### src/rtl/a2d_chnl_seq.sv
// rtl/a2d_chnl_seq.sv - three-channel A2D sequencer with its own SPI master
// Six 16-bit frames per nxt strobe (mux-set then read per channel), registered 12-bit results.
module a2d_chnl_seq #(
    parameter logic [2:0] LFT_CHNL  = 3'd0,
    parameter logic [2:0] RGHT_CHNL = 3'd4,
    parameter logic [2:0] BATT_CHNL = 3'd5
) (
    input  logic        clk,
    input  logic        rst_n,
    input  logic        nxt,
    input  logic        MISO_A2D,
    output logic [11:0] lft_ld,
    output logic [11:0] rght_ld,
    output logic [11:0] batt,
    output logic        cnv_cmplt,
    output logic        SS_n_A2D,
    output logic        SCLK_A2D,
    output logic        MOSI_A2D
);
    typedef enum logic [1:0] {IDLE, FRAME, GAP} state_t;

    localparam logic [9:0] FRAME_END = 10'd512;
    // GAP leaves one clk early because FRAME spends its first clk before SS_n falls.
    localparam logic [9:0] GAP_LAST  = 10'd30;

    state_t      state_q, state_d;
    logic [9:0]  cnt_q, cnt_d;
    logic [1:0]  ci_q, ci_d;
    logic        ph_q, ph_d;
    logic [11:0] shift_q, shift_d;
    logic [11:0] lft_q, lft_d;
    logic [11:0] rght_q, rght_d;
    logic [11:0] batt_q, batt_d;
    logic        cmplt_q, cmplt_d;
    logic        ss_n_q, ss_n_d;
    logic        sclk_q, sclk_d;
    logic        mosi_q, mosi_d;
    logic [2:0]  chnl;
    logic [15:0] cmd;
    logic        last_frame;

    always_comb begin
        case (ci_q)
            2'd0:    chnl = LFT_CHNL;
            2'd1:    chnl = RGHT_CHNL;
            default: chnl = BATT_CHNL;
        endcase
    end

    assign cmd        = {2'b00, chnl, 11'h000};
    assign last_frame = (ci_q == 2'd2) && ph_q;

    always_ff @(posedge clk or negedge rst_n) begin
        if (!rst_n) begin
            state_q <= IDLE;
            cnt_q   <= '0;
            ci_q    <= '0;
            ph_q    <= 1'b0;
            shift_q <= '0;
            lft_q   <= '0;
            rght_q  <= '0;
            batt_q  <= '0;
            cmplt_q <= 1'b0;
            ss_n_q  <= 1'b1;
            sclk_q  <= 1'b1;
            mosi_q  <= 1'b0;
        end else begin
            state_q <= state_d;
            cnt_q   <= cnt_d;
            ci_q    <= ci_d;
            ph_q    <= ph_d;
            shift_q <= shift_d;
            lft_q   <= lft_d;
            rght_q  <= rght_d;
            batt_q  <= batt_d;
            cmplt_q <= cmplt_d;
            ss_n_q  <= ss_n_d;
            sclk_q  <= sclk_d;
            mosi_q  <= mosi_d;
        end
    end

    always_comb begin
        state_d = state_q;
        cnt_d   = cnt_q;
        ci_d    = ci_q;
        ph_d    = ph_q;
        shift_d = shift_q;
        lft_d   = lft_q;
        rght_d  = rght_q;
        batt_d  = batt_q;
        cmplt_d = 1'b0;
        ss_n_d  = 1'b1;
        sclk_d  = 1'b1;
        mosi_d  = 1'b0;
        case (state_q)
            IDLE: begin
                if (nxt) begin
                    state_d = FRAME;
                    cnt_d   = '0;
                    ci_d    = '0;
                    ph_d    = 1'b0;
                end
            end
            FRAME: begin
                if (cnt_q == FRAME_END) begin
                    if (ph_q) begin
                        case (ci_q)
                            2'd0:    lft_d  = shift_q;
                            2'd1:    rght_d = shift_q;
                            2'd2:    batt_d = shift_q;
                            default: ;
                        endcase
                    end
                    cnt_d = '0;
                    if (last_frame) begin
                        state_d = IDLE;
                        cmplt_d = 1'b1;
                        ci_d    = '0;
                        ph_d    = 1'b0;
                    end else begin
                        state_d = GAP;
                        ph_d    = ~ph_q;
                        if (ph_q)
                            ci_d = ci_q + 2'd1;
                    end
                end else begin
                    // cnt_q is the clk offset from the SS_n fall: [8:5] bit period, [4] SCLK phase.
                    ss_n_d = 1'b0;
                    sclk_d = cnt_q[4];
                    mosi_d = cmd[4'd15 - cnt_q[8:5]];
                    // Only the low 12 bits are kept; the upper nibble shifts out the top.
                    if (cnt_q[4:0] == 5'd16)
                        shift_d = {shift_q[10:0], MISO_A2D};
                    cnt_d = cnt_q + 10'd1;
                end
            end
            GAP: begin
                if (cnt_q == GAP_LAST) begin
                    state_d = FRAME;
                    cnt_d   = '0;
                end else begin
                    cnt_d = cnt_q + 10'd1;
                end
            end
            default: state_d = IDLE;
        endcase
    end

    assign lft_ld    = lft_q;
    assign rght_ld   = rght_q;
    assign batt      = batt_q;
    assign cnv_cmplt = cmplt_q;
    assign SS_n_A2D  = ss_n_q;
    assign SCLK_A2D  = sclk_q;
    assign MOSI_A2D  = mosi_q;
endmodule

### config.mk
export PLATFORM = ihp-sg13g2
export DESIGN_NAME = a2d_chnl_seq
export DESIGN_NICKNAME = d
export VERILOG_FILES = /design/src/rtl/a2d_chnl_seq.sv
export SDC_FILE = /design/constraint.sdc
export NUM_CORES = 1
export LEC_CHECK = 0
export BUFFER_PORTS_ARGS = -buffer_cell sg13g2_buf_2
export CORE_MARGIN = 25
export CORE_UTILIZATION = 56
export DETAILED_ROUTE_END_ITERATION = 7
export GPL_TIMING_DRIVEN = 1
export MAX_ROUTING_LAYER = Metal4
export PLACE_DENSITY = 0.84
export SYNTH_ARGS = -nofsm -noshare
export SYNTH_HDL_FRONTEND = slang
export SYNTH_SLANG_ARGS = --single-unit
### constraint.sdc
create_clock -name clk -period 1.35 [get_ports clk]
set_input_delay 0.0675 -clock clk [delete_from_list [all_inputs] [get_ports clk]]
set_output_delay 0.0675 -clock clk [all_outputs]
set_load 0.005 [all_outputs]
==> results of run 1 <==
==> critical path, delay by kind of cell (launching register included) <==
| kind | cells | cell delay, ns |
|---|---|---|
| DFF | 1 | 0.18 |
| and+or+nand+nor | 3 | 0.60 |
| muxes | 1 | 0.15 |
| buffers and inverters | 2 | 0.23 |
==> stage by stage <==
step / power, uW / area, um2 / hold WS [ns] / setup slack (ns) / util
after detailed placement: 2730 / 5660 / 0.258 / 0.0165 / 0.660
after global placement: 2730 / 5660 / 0.257 / 0.0532 / 0.660
final: 4180 / 6200 / 0.285 / 0.0820 / 0.723
after floorplan: 2690 / 5100 / 0.150 / 0.190 / -
after CTS: 4210 / 6180 / 0.276 / 0.0341 / 0.720
after global routing: 4300 / 6200 / 0.271 / 0.00464 / 0.723
==> area by class of cell <==
cell class | count | share of cell area
Clock buffer | 17 | 0.0632
Clock inverter | 13 | 0.0114
Inverter | 8 | 0.00702
Multi-Input combinational cell | 129 | 0.274
Sequential cell | 67 | 0.529
Timing Repair Buffer | 83 | 0.115
==> Yosys cell counts (all sizes together), types with 3 or more instances <==
cell / n
a21oi: 6
nand4: 4
and2: 5
nor2b: 3
buf: 6
o21ai: 9
nor2: 12
nand3: 10
dfrbpq: 67
mux2: 50
or3: 6
nand2: 6
nand2b: 3
inv: 8
nor4: 3
==> kinds of logic after synthesis <==
group,count (synthesis),synth area share
DFF,67,0.644
and+or+nand+nor,58,0.113
muxes,50,0.178
AOI/OAI and AO/OA,18,0.0338
buffers and inverters,14,0.0231
xor gates and xnor gates,3,0.00854
==> sequential cells by signal, summed over array words and instances (netlist names) <==
signal     flops
batt          12
rght_ld       12
ph_q           1
MOSI_A2D       1
SCLK_A2D       1
lft_ld        12
ci_q           2
state_q        2
cnv_cmplt      1
cnt_q         10
SS_n_A2D       1
shift_q       12
==> worst max-delay path by stage <==
stage,from,slack (ns),depth (start not counted),endpoint
final,cnt_q[2],0.08,6,lft_ld[0]
after global routing,cnt_q[5],0.005,5,batt[8]
after CTS,cnt_q[5],0.03,5,lft_ld[4]
after detailed placement,cnt_q[5],0.02,5,lft_ld[11]
after global placement,cnt_q[3],0.05,5,lft_ld[10]
after floorplan,cnt_q[1],0.19,5,batt[10]
==> routing by layer <==
metal	up-vias	part of all wire	track usage
Metal3	18	0.43	0.0836
Metal5	-	0	-
Metal2	849	0.56	0.150
Metal4	0	0.011	0
Metal1	1012	-	-
==> what timing repair did <==
| item | 4_1_cts | 5_1_grt |
|---|---|---|
| setup endpoints to repair | 1 | 19 |
| pin swaps | 0 | 3 |
| endpoints found under the hold margin | 3 | 0 |
| hold buffers | 3 | 0 |
| gates resized for setup | 0 | 0 |
| cloned | 0 | 0 |
| setup buffers | 1 | 3 |
==> power breakdown <==
part           total [uW]  switching (uW)  internal, uW
combinational        43.0            29.1          13.9
sequential           2660            3.80          2660
clock                1470             551           920
total                4180             584          3590
==> impl_results.md, run 1 <==
* FF-to-FF setup slack at 0.08 ns
* Cell Count, Final, Fillers Out at about 320
* Clock Path Buffers at 2
* Worst-margin pin slew at 0.299 ns
* DRT Wirelength at 8.32 mm
* Filler cell count at 335
* Min Tclk post-route at 1.27 ns
* Total CTS buffers at 17
* Core box area at between 0.008 and 0.009 mm2
* Final Hold Fails at 0
* Vias/cell at 5.93
* DRC viols at 0
* Initial antenna violation count at 0
* Commonest cells after routing, fill and taps aside: dfrbpq_1 (67), mux2_1 (50), buf_2 (46)
* CTS clk-pin slew, worst paths at approximately 0.03 ns
* Gp weighted congestion at 0.614
* Metal3 routed WL at between 3 and 4 mm
* Worst skew pair latency at 0.33 ns
* Cells after Synth at 210
* Syn Nets at 214
* Post-DRT Antenna Nets at 0
* CTS tree: done
* Max-fanout violation count at 1
* Top cells by area, synth: dfrbpq_1 (64%), mux2_1 (18%), nand3_1 (1.8%)
* Initial drt markers at 110
* Setup Skew at 0.00330 ns
* PwrDens at approximately 670 mW/mm2
* Peak supply drop at around 4.5 mV
* Sequential area share after synthesis at 0.644
* Worst path cell trace: nor4_2 > and4_1 > nand3_1 > buf_1 > buf_1 > mux2_1
* Total iterations of the first detailed-routing run at 4
* Relative slew slack at 0.881
* Die Height at 145 um
* Commonest non-fill, non-tap cell in the layout: dfrbpq_1
* Worst Hold Class: input port to async pin
* Port Buffers at 43
* Count of final max-slew check failures at 0
* Tap cells at 0
* Max incr delay on CP at 0.24 ns
* Register area at 0.00328 mm2
* Yosys cell types at 27
* Area of the multi-input gates at ~0.0017 mm2
* Area growth from synthesis to layout at 21.6%
* Prevailing post-synth register cell: dfrbpq_1
* F_max at between 700 and 800 MHz
* Vias at 1879
* Clock root cell: buf_4
* Initial cell density of the core at 0.594
* Total congestion overflow at 0
* Metal4 Wirelength at roughly 90 um
* Slowest cell on crit path: and4_1
* Setup TNS at 0 ns
* Reg2Reg Depth at 6
* Wire length on Metal2 at 4.64 mm
* First-pass GRT wire length at 13.4 mm
* Max-Cap Viols at 0
* IO Pins at 44
* RSZ-0062 raised after global routing: false
* Crit path max fanout at 4
* CP dominant cell by count: buf_1
* WP data required at 1.56 ns
* Avg Synthesized Cell Area at 24.3 um2
* Total track usage at 0.0785
* Nets at 310
* Htree depth at 4
* Largest area contributor in the netlist: dfrbpq_1
* Vias in the first global route at about 2000
* DPL Wire Length at 6.32 mm
* Worst Setup Start Kind: register
* Proportion of layout cells with a drive suffix above 1 at 0.211
* Worst Setup End Kind: register
* Pin count of the biggest net entering global routing at 17
* Post-synth top area share at 0.644
* Die width at 145 um
* Diode count at 0
* Crit Path Category: register to register
* Failing checks: max-fanout violations
* Wire per inst at ~26 um
* Placed insts at 280
* Reg-to-reg critical path endpoint: lft_ld[0]
* Status: complete, but fails checks
* Tcrit/Tclk final at 0.939
* FF+latch count, synth at 67
* Final setup viols at 0
* Synth Warn # at 1
* Sink Count at 67
* Die Area at 0.0211 mm2
* P_leak at around 0.2 uW
* Synth Cell Area at 0.00510 mm2
* # rows at 24
* Worst r2r src: cnt_q[2]
* WP data arrival at 1.48 ns
(Power assumes the default switching activity.)
==> run 2, diff against run 1 <==
- BUFFER_PORTS_ARGS: -buffer_cell sg13g2_buf_2 -> -buffer_cell sg13g2_buf_4
- CAP_MARGIN: not set -> 10
==> run 2 against run 1 <==
Effect of this change: the flow still finishes with violations (max-fanout violations); critical path depth down 1; hold slack improved by 0.0056 ns; cell count is 1.9% lower; cell area increased by 3.2%; sequential share of layout area shrank 1.7 points; utilization grew 2.3 points; largest cell class unchanged; largest power group unchanged.
==> impl_results.md, run 2 (same netlist as run 1, synthesis figures left out) <==
* Status: complete, but fails checks
* Failing checks: max-fanout violations
* Reg2Reg Depth at 5 (-1)
* Max incr delay on CP at 0.33 ns (+0.09 ns)
* Crit Path Category: register to register
* Tap cells at 0 (unchanged)
* Diode count at 0 (unchanged)
* DRC viols at 0 (unchanged)
* Sink Count at 67 (unchanged)
* Min Tclk post-route at 1.30 ns (+0.0310 ns)
* DRT Wirelength at 8.95 mm (+7.5%)
* Initial antenna violation count at 0 (unchanged)
* Initial cell density of the core at 0.594 (unchanged)
* Worst skew pair latency at 0.33 ns (about the same)
* DPL Wire Length at 6.50 mm (+3.0%)
* Max-fanout violation count at 1 (unchanged)
* WP data arrival at 1.50 ns (+0.02 ns)
* Tcrit/Tclk final at 0.962 (+0.0229)
* Pin count of the biggest net entering global routing at 17 (unchanged)
* Die Area at 0.0211 mm2 (unchanged)
* # rows at 24 (unchanged)
* Total iterations of the first detailed-routing run at 4 (unchanged)
* Worst Setup Start Kind: register
* Worst Setup End Kind: register
* Total congestion overflow at 0 (unchanged)
* Htree depth at 4 (unchanged)
* Worst-margin pin slew at 0.342 ns (+0.0423 ns)
* P_leak at 0.191 uW (-3.7%)
* Clock Path Buffers at 2 (unchanged)
* Max-Cap Viols at 0 (unchanged)
* Crit path max fanout at 5 (+1)
* Final setup viols at 0 (unchanged)
* Nets at 304 (-1.9%)
* Setup Skew at 0.00271 ns (-0.000583 ns)
* CTS clk-pin slew, worst paths at 0.03 ns (about the same)
* Die Height at 145 um (unchanged)
* Vias/cell at 6.16 (+3.9%)
* CP delay by family, top: simple AND/OR/NAND/NOR gates
* Clock root cell: buf_4
* Commonest cells after routing, fill and taps aside: dfrbpq_1 (67), mux2_1 (50), buf_4 (44)
* IO Pins at 44 (unchanged)
* Stages on the worst setup path at 5 (-1)
* Peak supply drop at 3.00 mV (-33%)
* Count of final max-slew check failures at 0 (unchanged)
* Setup TNS at 0 ns (unchanged)
* CTS tree: done
* Final Hold Fails at 0 (unchanged)
* First-pass GRT wire length at 13.9 mm (+4.1%)
* Commonest non-fill, non-tap cell in the layout: dfrbpq_1
* Cell Count, Final, Fillers Out at 311 (-1.9%)
* Worst path cell trace: buf_1 > and4_1 > nand4_1 > or3_1 > a21oi_1
* Area growth from synthesis to layout at 25.5%
* Post-route setup slack at 0.0511 ns (-0.0310 ns)
* Initial drt markers at 99 (-10%)
* CP bufs+invs at 1 (-1)
* Port Buffers at 43 (unchanged)
* Total CTS buffers at 17 (unchanged)
* Wire per inst at 28.8 um (+9.6%)
* Core box area at 0.00858 mm2 (unchanged)
* Total track usage at 0.0830 (+0.00459)
* Vias in the first global route at 2008 (-0.59%)
* Post-DRT Antenna Nets at 0 (unchanged)
* Vias at 1915 (+1.9%)
* F_max at 770 MHz (-2.4%)
* Gp weighted congestion at 0.612 (-0.34%)
* Slowest cell on crit path: nand4_1
* Relative slew slack at 0.864 (-0.0169)
* Die width at 145 um (unchanged)
* Post-CTS resize count at 0 (unchanged)
* WP data required at 1.55 ns (about the same)
* Pre-CTS WS at 0.102 ns (+0.0855 ns)
* Total Power at 4180 uW (+0.11%)
* PwrDens at 653 mW/mm2 (-3.0%)
* Proportion of layout cells with a drive suffix above 1 at 0.232 (+0.0202)
* Worst Hold Class: input port to async pin
* Placed insts at 277 (-1.1%)
## run 2: area by class of cell
type                    instances  area, um2
clock buffers                  17        392
flip-flops and latches         67       3280
fillers                       335       2180
repair buffers                 77        913
multi-input cells             129       1700
inverters                       8       43.5
clock inverters                13       70.8
## run 2: through the flow
step | area (um2) | utilization | hold WS [ns]
final | 6400 | 0.746 | 0.291
after global routing | 6400 | 0.746 | 0.281
after CTS | 6390 | 0.745 | 0.287
after detailed placement | 5880 | 0.685 | 0.261
after global placement | 5880 | 0.685 | 0.258
after floorplan | 5100 | - | 0.150
## run 2: path summary, 6_finish.rpt
check / from / to / slack (ns)
max: cnt_q[1] / cnt_q[6] / 0.05
min: rst_n / SCLK_A2D / 0.29
max reg2reg: cnt_q[1] / cnt_q[6] / 0.05
min reg2reg: lft_ld[4] / lft_ld[4] / 0.32
max in group asynchronous: rst_n / shift_q[2] / 0.60
min in group clk: nxt / cnt_q[9] / 0.29
## run 2: worst reg2reg max path, delay by kind of cell, from the launching register on
kind,cells,stage delay (ns)
DFF,1,0.19
and+or+nand+nor,3,0.77
buffers and inverters,1,0.13
AOI/OAI and AO/OA,1,0.08
## run 2: report_power, final
group | switching, uW | internal (uW)
logic | 29.3 | 17.2
clock network | 552 | 920
registers | 3.65 | 2660
## run 2: what timing repair did
item	4_1_cts	5_1_grt
setup endpoints to repair	0	9
hold endpoints to repair	4	0
setup buffers	0	1
hold buffers	3	0
## run 2: routing by layer
| layer | GRT usage | routed length (um) | vias up |
|---|---|---|---|
| Metal1 | - | - | 995 |
| Metal5 | - | 0 | - |
| Metal3 | 0.0881 | 3710 | 36 |
| Metal2 | 0.159 | 5070 | 884 |
| Metal4 | 0.000426 | 167 | 0 |
==> run 3, diff against run 2 <==
- CORE_MARGIN: 25 -> 18
==> run 3 against run 2 <==
Effect of this change: the flow still finishes with violations (max-fanout violations); clock skew hardly changed; register-to-register slack barely moved; via count decreased by 2.1%; sequential power barely moved; first-iteration DRC count up 25%; largest cell class unchanged.
==> impl_results.md, run 3 (same netlist as run 1, synthesis figures left out) <==
* FF-to-FF setup slack at 0.06 ns (about the same)
* Total track usage at 0.0996 (+0.0165)
* Gp weighted congestion at 0.608 (-0.51%)
* Sink Count at 67 (unchanged)
* P_leak at 0.215 uW (+13%)
* Die Height at 131 um (-9.6%)
* Max-fanout violation count at 1 (unchanged)
* Tap cells at 0 (unchanged)
* Die Area at 0.0173 mm2 (-18%)
* Diode count at 0 (unchanged)
* Crit Path Category: register to register
* Fin area at 0.00640 mm2 (about the same)
* Worst path cell trace: nor4_2 > and4_1 > nand3_1 > buf_1 > mux2_1
* Initial cell density of the core at 0.568 (-0.0267)
* Psw at 588 uW (+0.49%)
* Final setup viols at 0 (unchanged)
* Area growth from synthesis to layout at 25.6% (about the same)
* Clock root cell: buf_4
* First-pass GRT wire length at 13.5 mm (-3.2%)
* # rows at 25 (+4.2%)
* Tcrit/Tclk final at 0.952 (-0.0101)
* Initial drt markers at 124 (+25%)
* Crit path max fanout at 6 (+1)
* Min Tclk post-route at 1.29 ns (-0.0136 ns)
* Status: complete, but fails checks
* CTS clk-pin slew, worst paths at 0.03 ns (about the same)
* WP data required at 1.56 ns (about the same)
* Worst Setup Start Kind: register
* CP bufs+invs at 1 (unchanged)
* DRC viols at 0 (unchanged)
* Total iterations of the first detailed-routing run at 4 (unchanged)
* Max incr delay on CP at 0.24 ns (-0.09 ns)
* Worst Setup End Kind: register
* Wire per inst at 26.6 um (-7.4%)
* Htree depth at 4 (unchanged)
* Failing checks: max-fanout violations
* CP delay by family, top: simple AND/OR/NAND/NOR gates
* Vias at 1875 (-2.1%)
* Initial antenna violation count at 0 (unchanged)
* Layout Utilization at 0.713 (-0.0329)
* Clock Path Buffers at 2 (unchanged)
* Sequential fraction of design power at 0.637 (about the same)
* Reg2Reg Depth at 5 (unchanged)
* Count of final max-slew check failures at 0 (unchanged)
* DRT Wirelength at 8.31 mm (-7.1%)
* Vias/cell at 6.01 (-2.4%)
* Post-DRT Antenna Nets at 0 (unchanged)
* Area of placed instances at 0.00586 mm2 (-0.25%)
* Slowest cell on crit path: and4_1
* Switching share of total power at 0.141 (+0.000654)
* IO Pins at 44 (unchanged)
* Commonest non-fill, non-tap cell in the layout: dfrbpq_1
* WP data arrival at 1.50 ns (about the same)
* Port Buffers at 43 (unchanged)
* Total CTS buffers at 17 (unchanged)
* DPL Wire Length at 6.16 mm (-5.3%)
* Die width at 131 um (-9.6%)
* Setup TNS at 0 ns (unchanged)
* Worst Hold Class: input port to async pin
* Clk pwr share at 0.353 (about the same)
* PwrDens at 653 mW/mm2 (about the same)
* Final Hold Fails at 0 (unchanged)
* F_max at 778 MHz (+1.1%)
* Reg-to-reg critical path endpoint: lft_ld[10]
* Relative slew slack at 0.872 (+0.00797)
* Post-route setup slack at 0.0647 ns (+0.0136 ns)
* CTS tree: done
* Pint at 3590 uW (about the same)
* Pin count of the biggest net entering global routing at 17 (unchanged)
* Comb power frac at 0.011 (about the same)
* Core box area at 0.00898 mm2 (+4.7%)
* Max-Cap Viols at 0 (unchanged)
* Setup Skew at 0.00251 ns (-0.000205 ns)
* Vias in the first global route at 2009 (+0.050%)
* Worst r2r src: cnt_q[5]
* Worst skew pair latency at 0.33 ns (about the same)
* Total Power at 4180 uW (about the same)
* Worst-margin pin slew at 0.322 ns (-0.0200 ns)
* Proportion of layout cells with a drive suffix above 1 at 0.218 (-0.0136)
* Pre-CTS WS at 0.0568 ns (-0.0451 ns)
* Total congestion overflow at 0 (unchanged)
* Nets at 305 (+0.33%)
* Peak supply drop at 2.76 mV (-7.7%)
* Commonest cells after routing, fill and taps aside: dfrbpq_1 (67), mux2_1 (50), buf_4 (45)
run 3: changes by cell type in the layout (fill, tap and decap cells not counted):
| cell | delta |
|---|---|
| buf_1 | +5 |
| buf_2 | -5 |
| buf_4 | +1 |
run 3: worst reg2reg max path: stages (launching register included):
cell and delay, ns:
dfrbpq_1 0.22, nor4_2 0.22, and4_1 0.24, nand3_1 0.14
buf_1 0.19, mux2_1 0.17
run 3: power groups by stage:
stage | Clock [uW] | Sequential, uW | Combinational, uW
finish | 1480 | 2660 | 44.4
global route | 1580 | 2660 | 48.3
CTS | 1500 | 2660 | 44.9
detailed placement | 0 | 2690 | 39.2
global placement | 0 | 2690 | 38.6
floorplan | 0 | 2690 | 2.16
run 3: repair_timing:
action | CTS | global route
setup endpoints to repair | 0 | 22
hold buffers | 3 | 0
setup buffers | 0 | 4
resized for setup | 0 | 0
hold endpoints to repair | 5 | 0
run 3: layout make-up:
cell class / instances / area (um2)
Timing Repair Buffer: 78 / 918
Sequential cell: 67 / 3280
Clock buffer: 17 / 392
Multi-Input combinational cell: 129 / 1700
Fill cell: 376 / 2580
Clock inverter: 13 / 70.8
Inverter: 8 / 43.5
run 3: worst max-delay path by stage:
stage / start / slack (ns) / cells past startpoint / to
2_1_floorplan: cnt_q[1] / 0.19 / 5 / batt[10]
3_5_place_dp: cnt_q[5] / 0.06 / 5 / batt[9]
4_1_cts: cnt_q[5] / 0.04 / 5 / batt[9]
3_3_place_gp: cnt_q[2] / 0.08 / 5 / lft_ld[3]
5_1_grt: cnt_q[3] / -0.003 / 5 / lft_ld[11]
6_report: cnt_q[5] / 0.06 / 5 / lft_ld[10]
run 3: stage by stage:
step	instances	hold slack, ns
4_1_cts	308	0.299
2_1_floorplan	210	0.150
5_1_grt	312	0.299
6_report	312	0.308
3_5_place_dp	275	0.266
3_3_place_gp	275	0.255
run 3: routing by layer:
metal / vias up / wire (um) / global-route usage
Metal5: - / 0 / -
Metal4: 0 / 106 / 0
Metal3: 23 / 3600 / 0.109
Metal2: 857 / 4600 / 0.187
Metal1: 995 / - / -
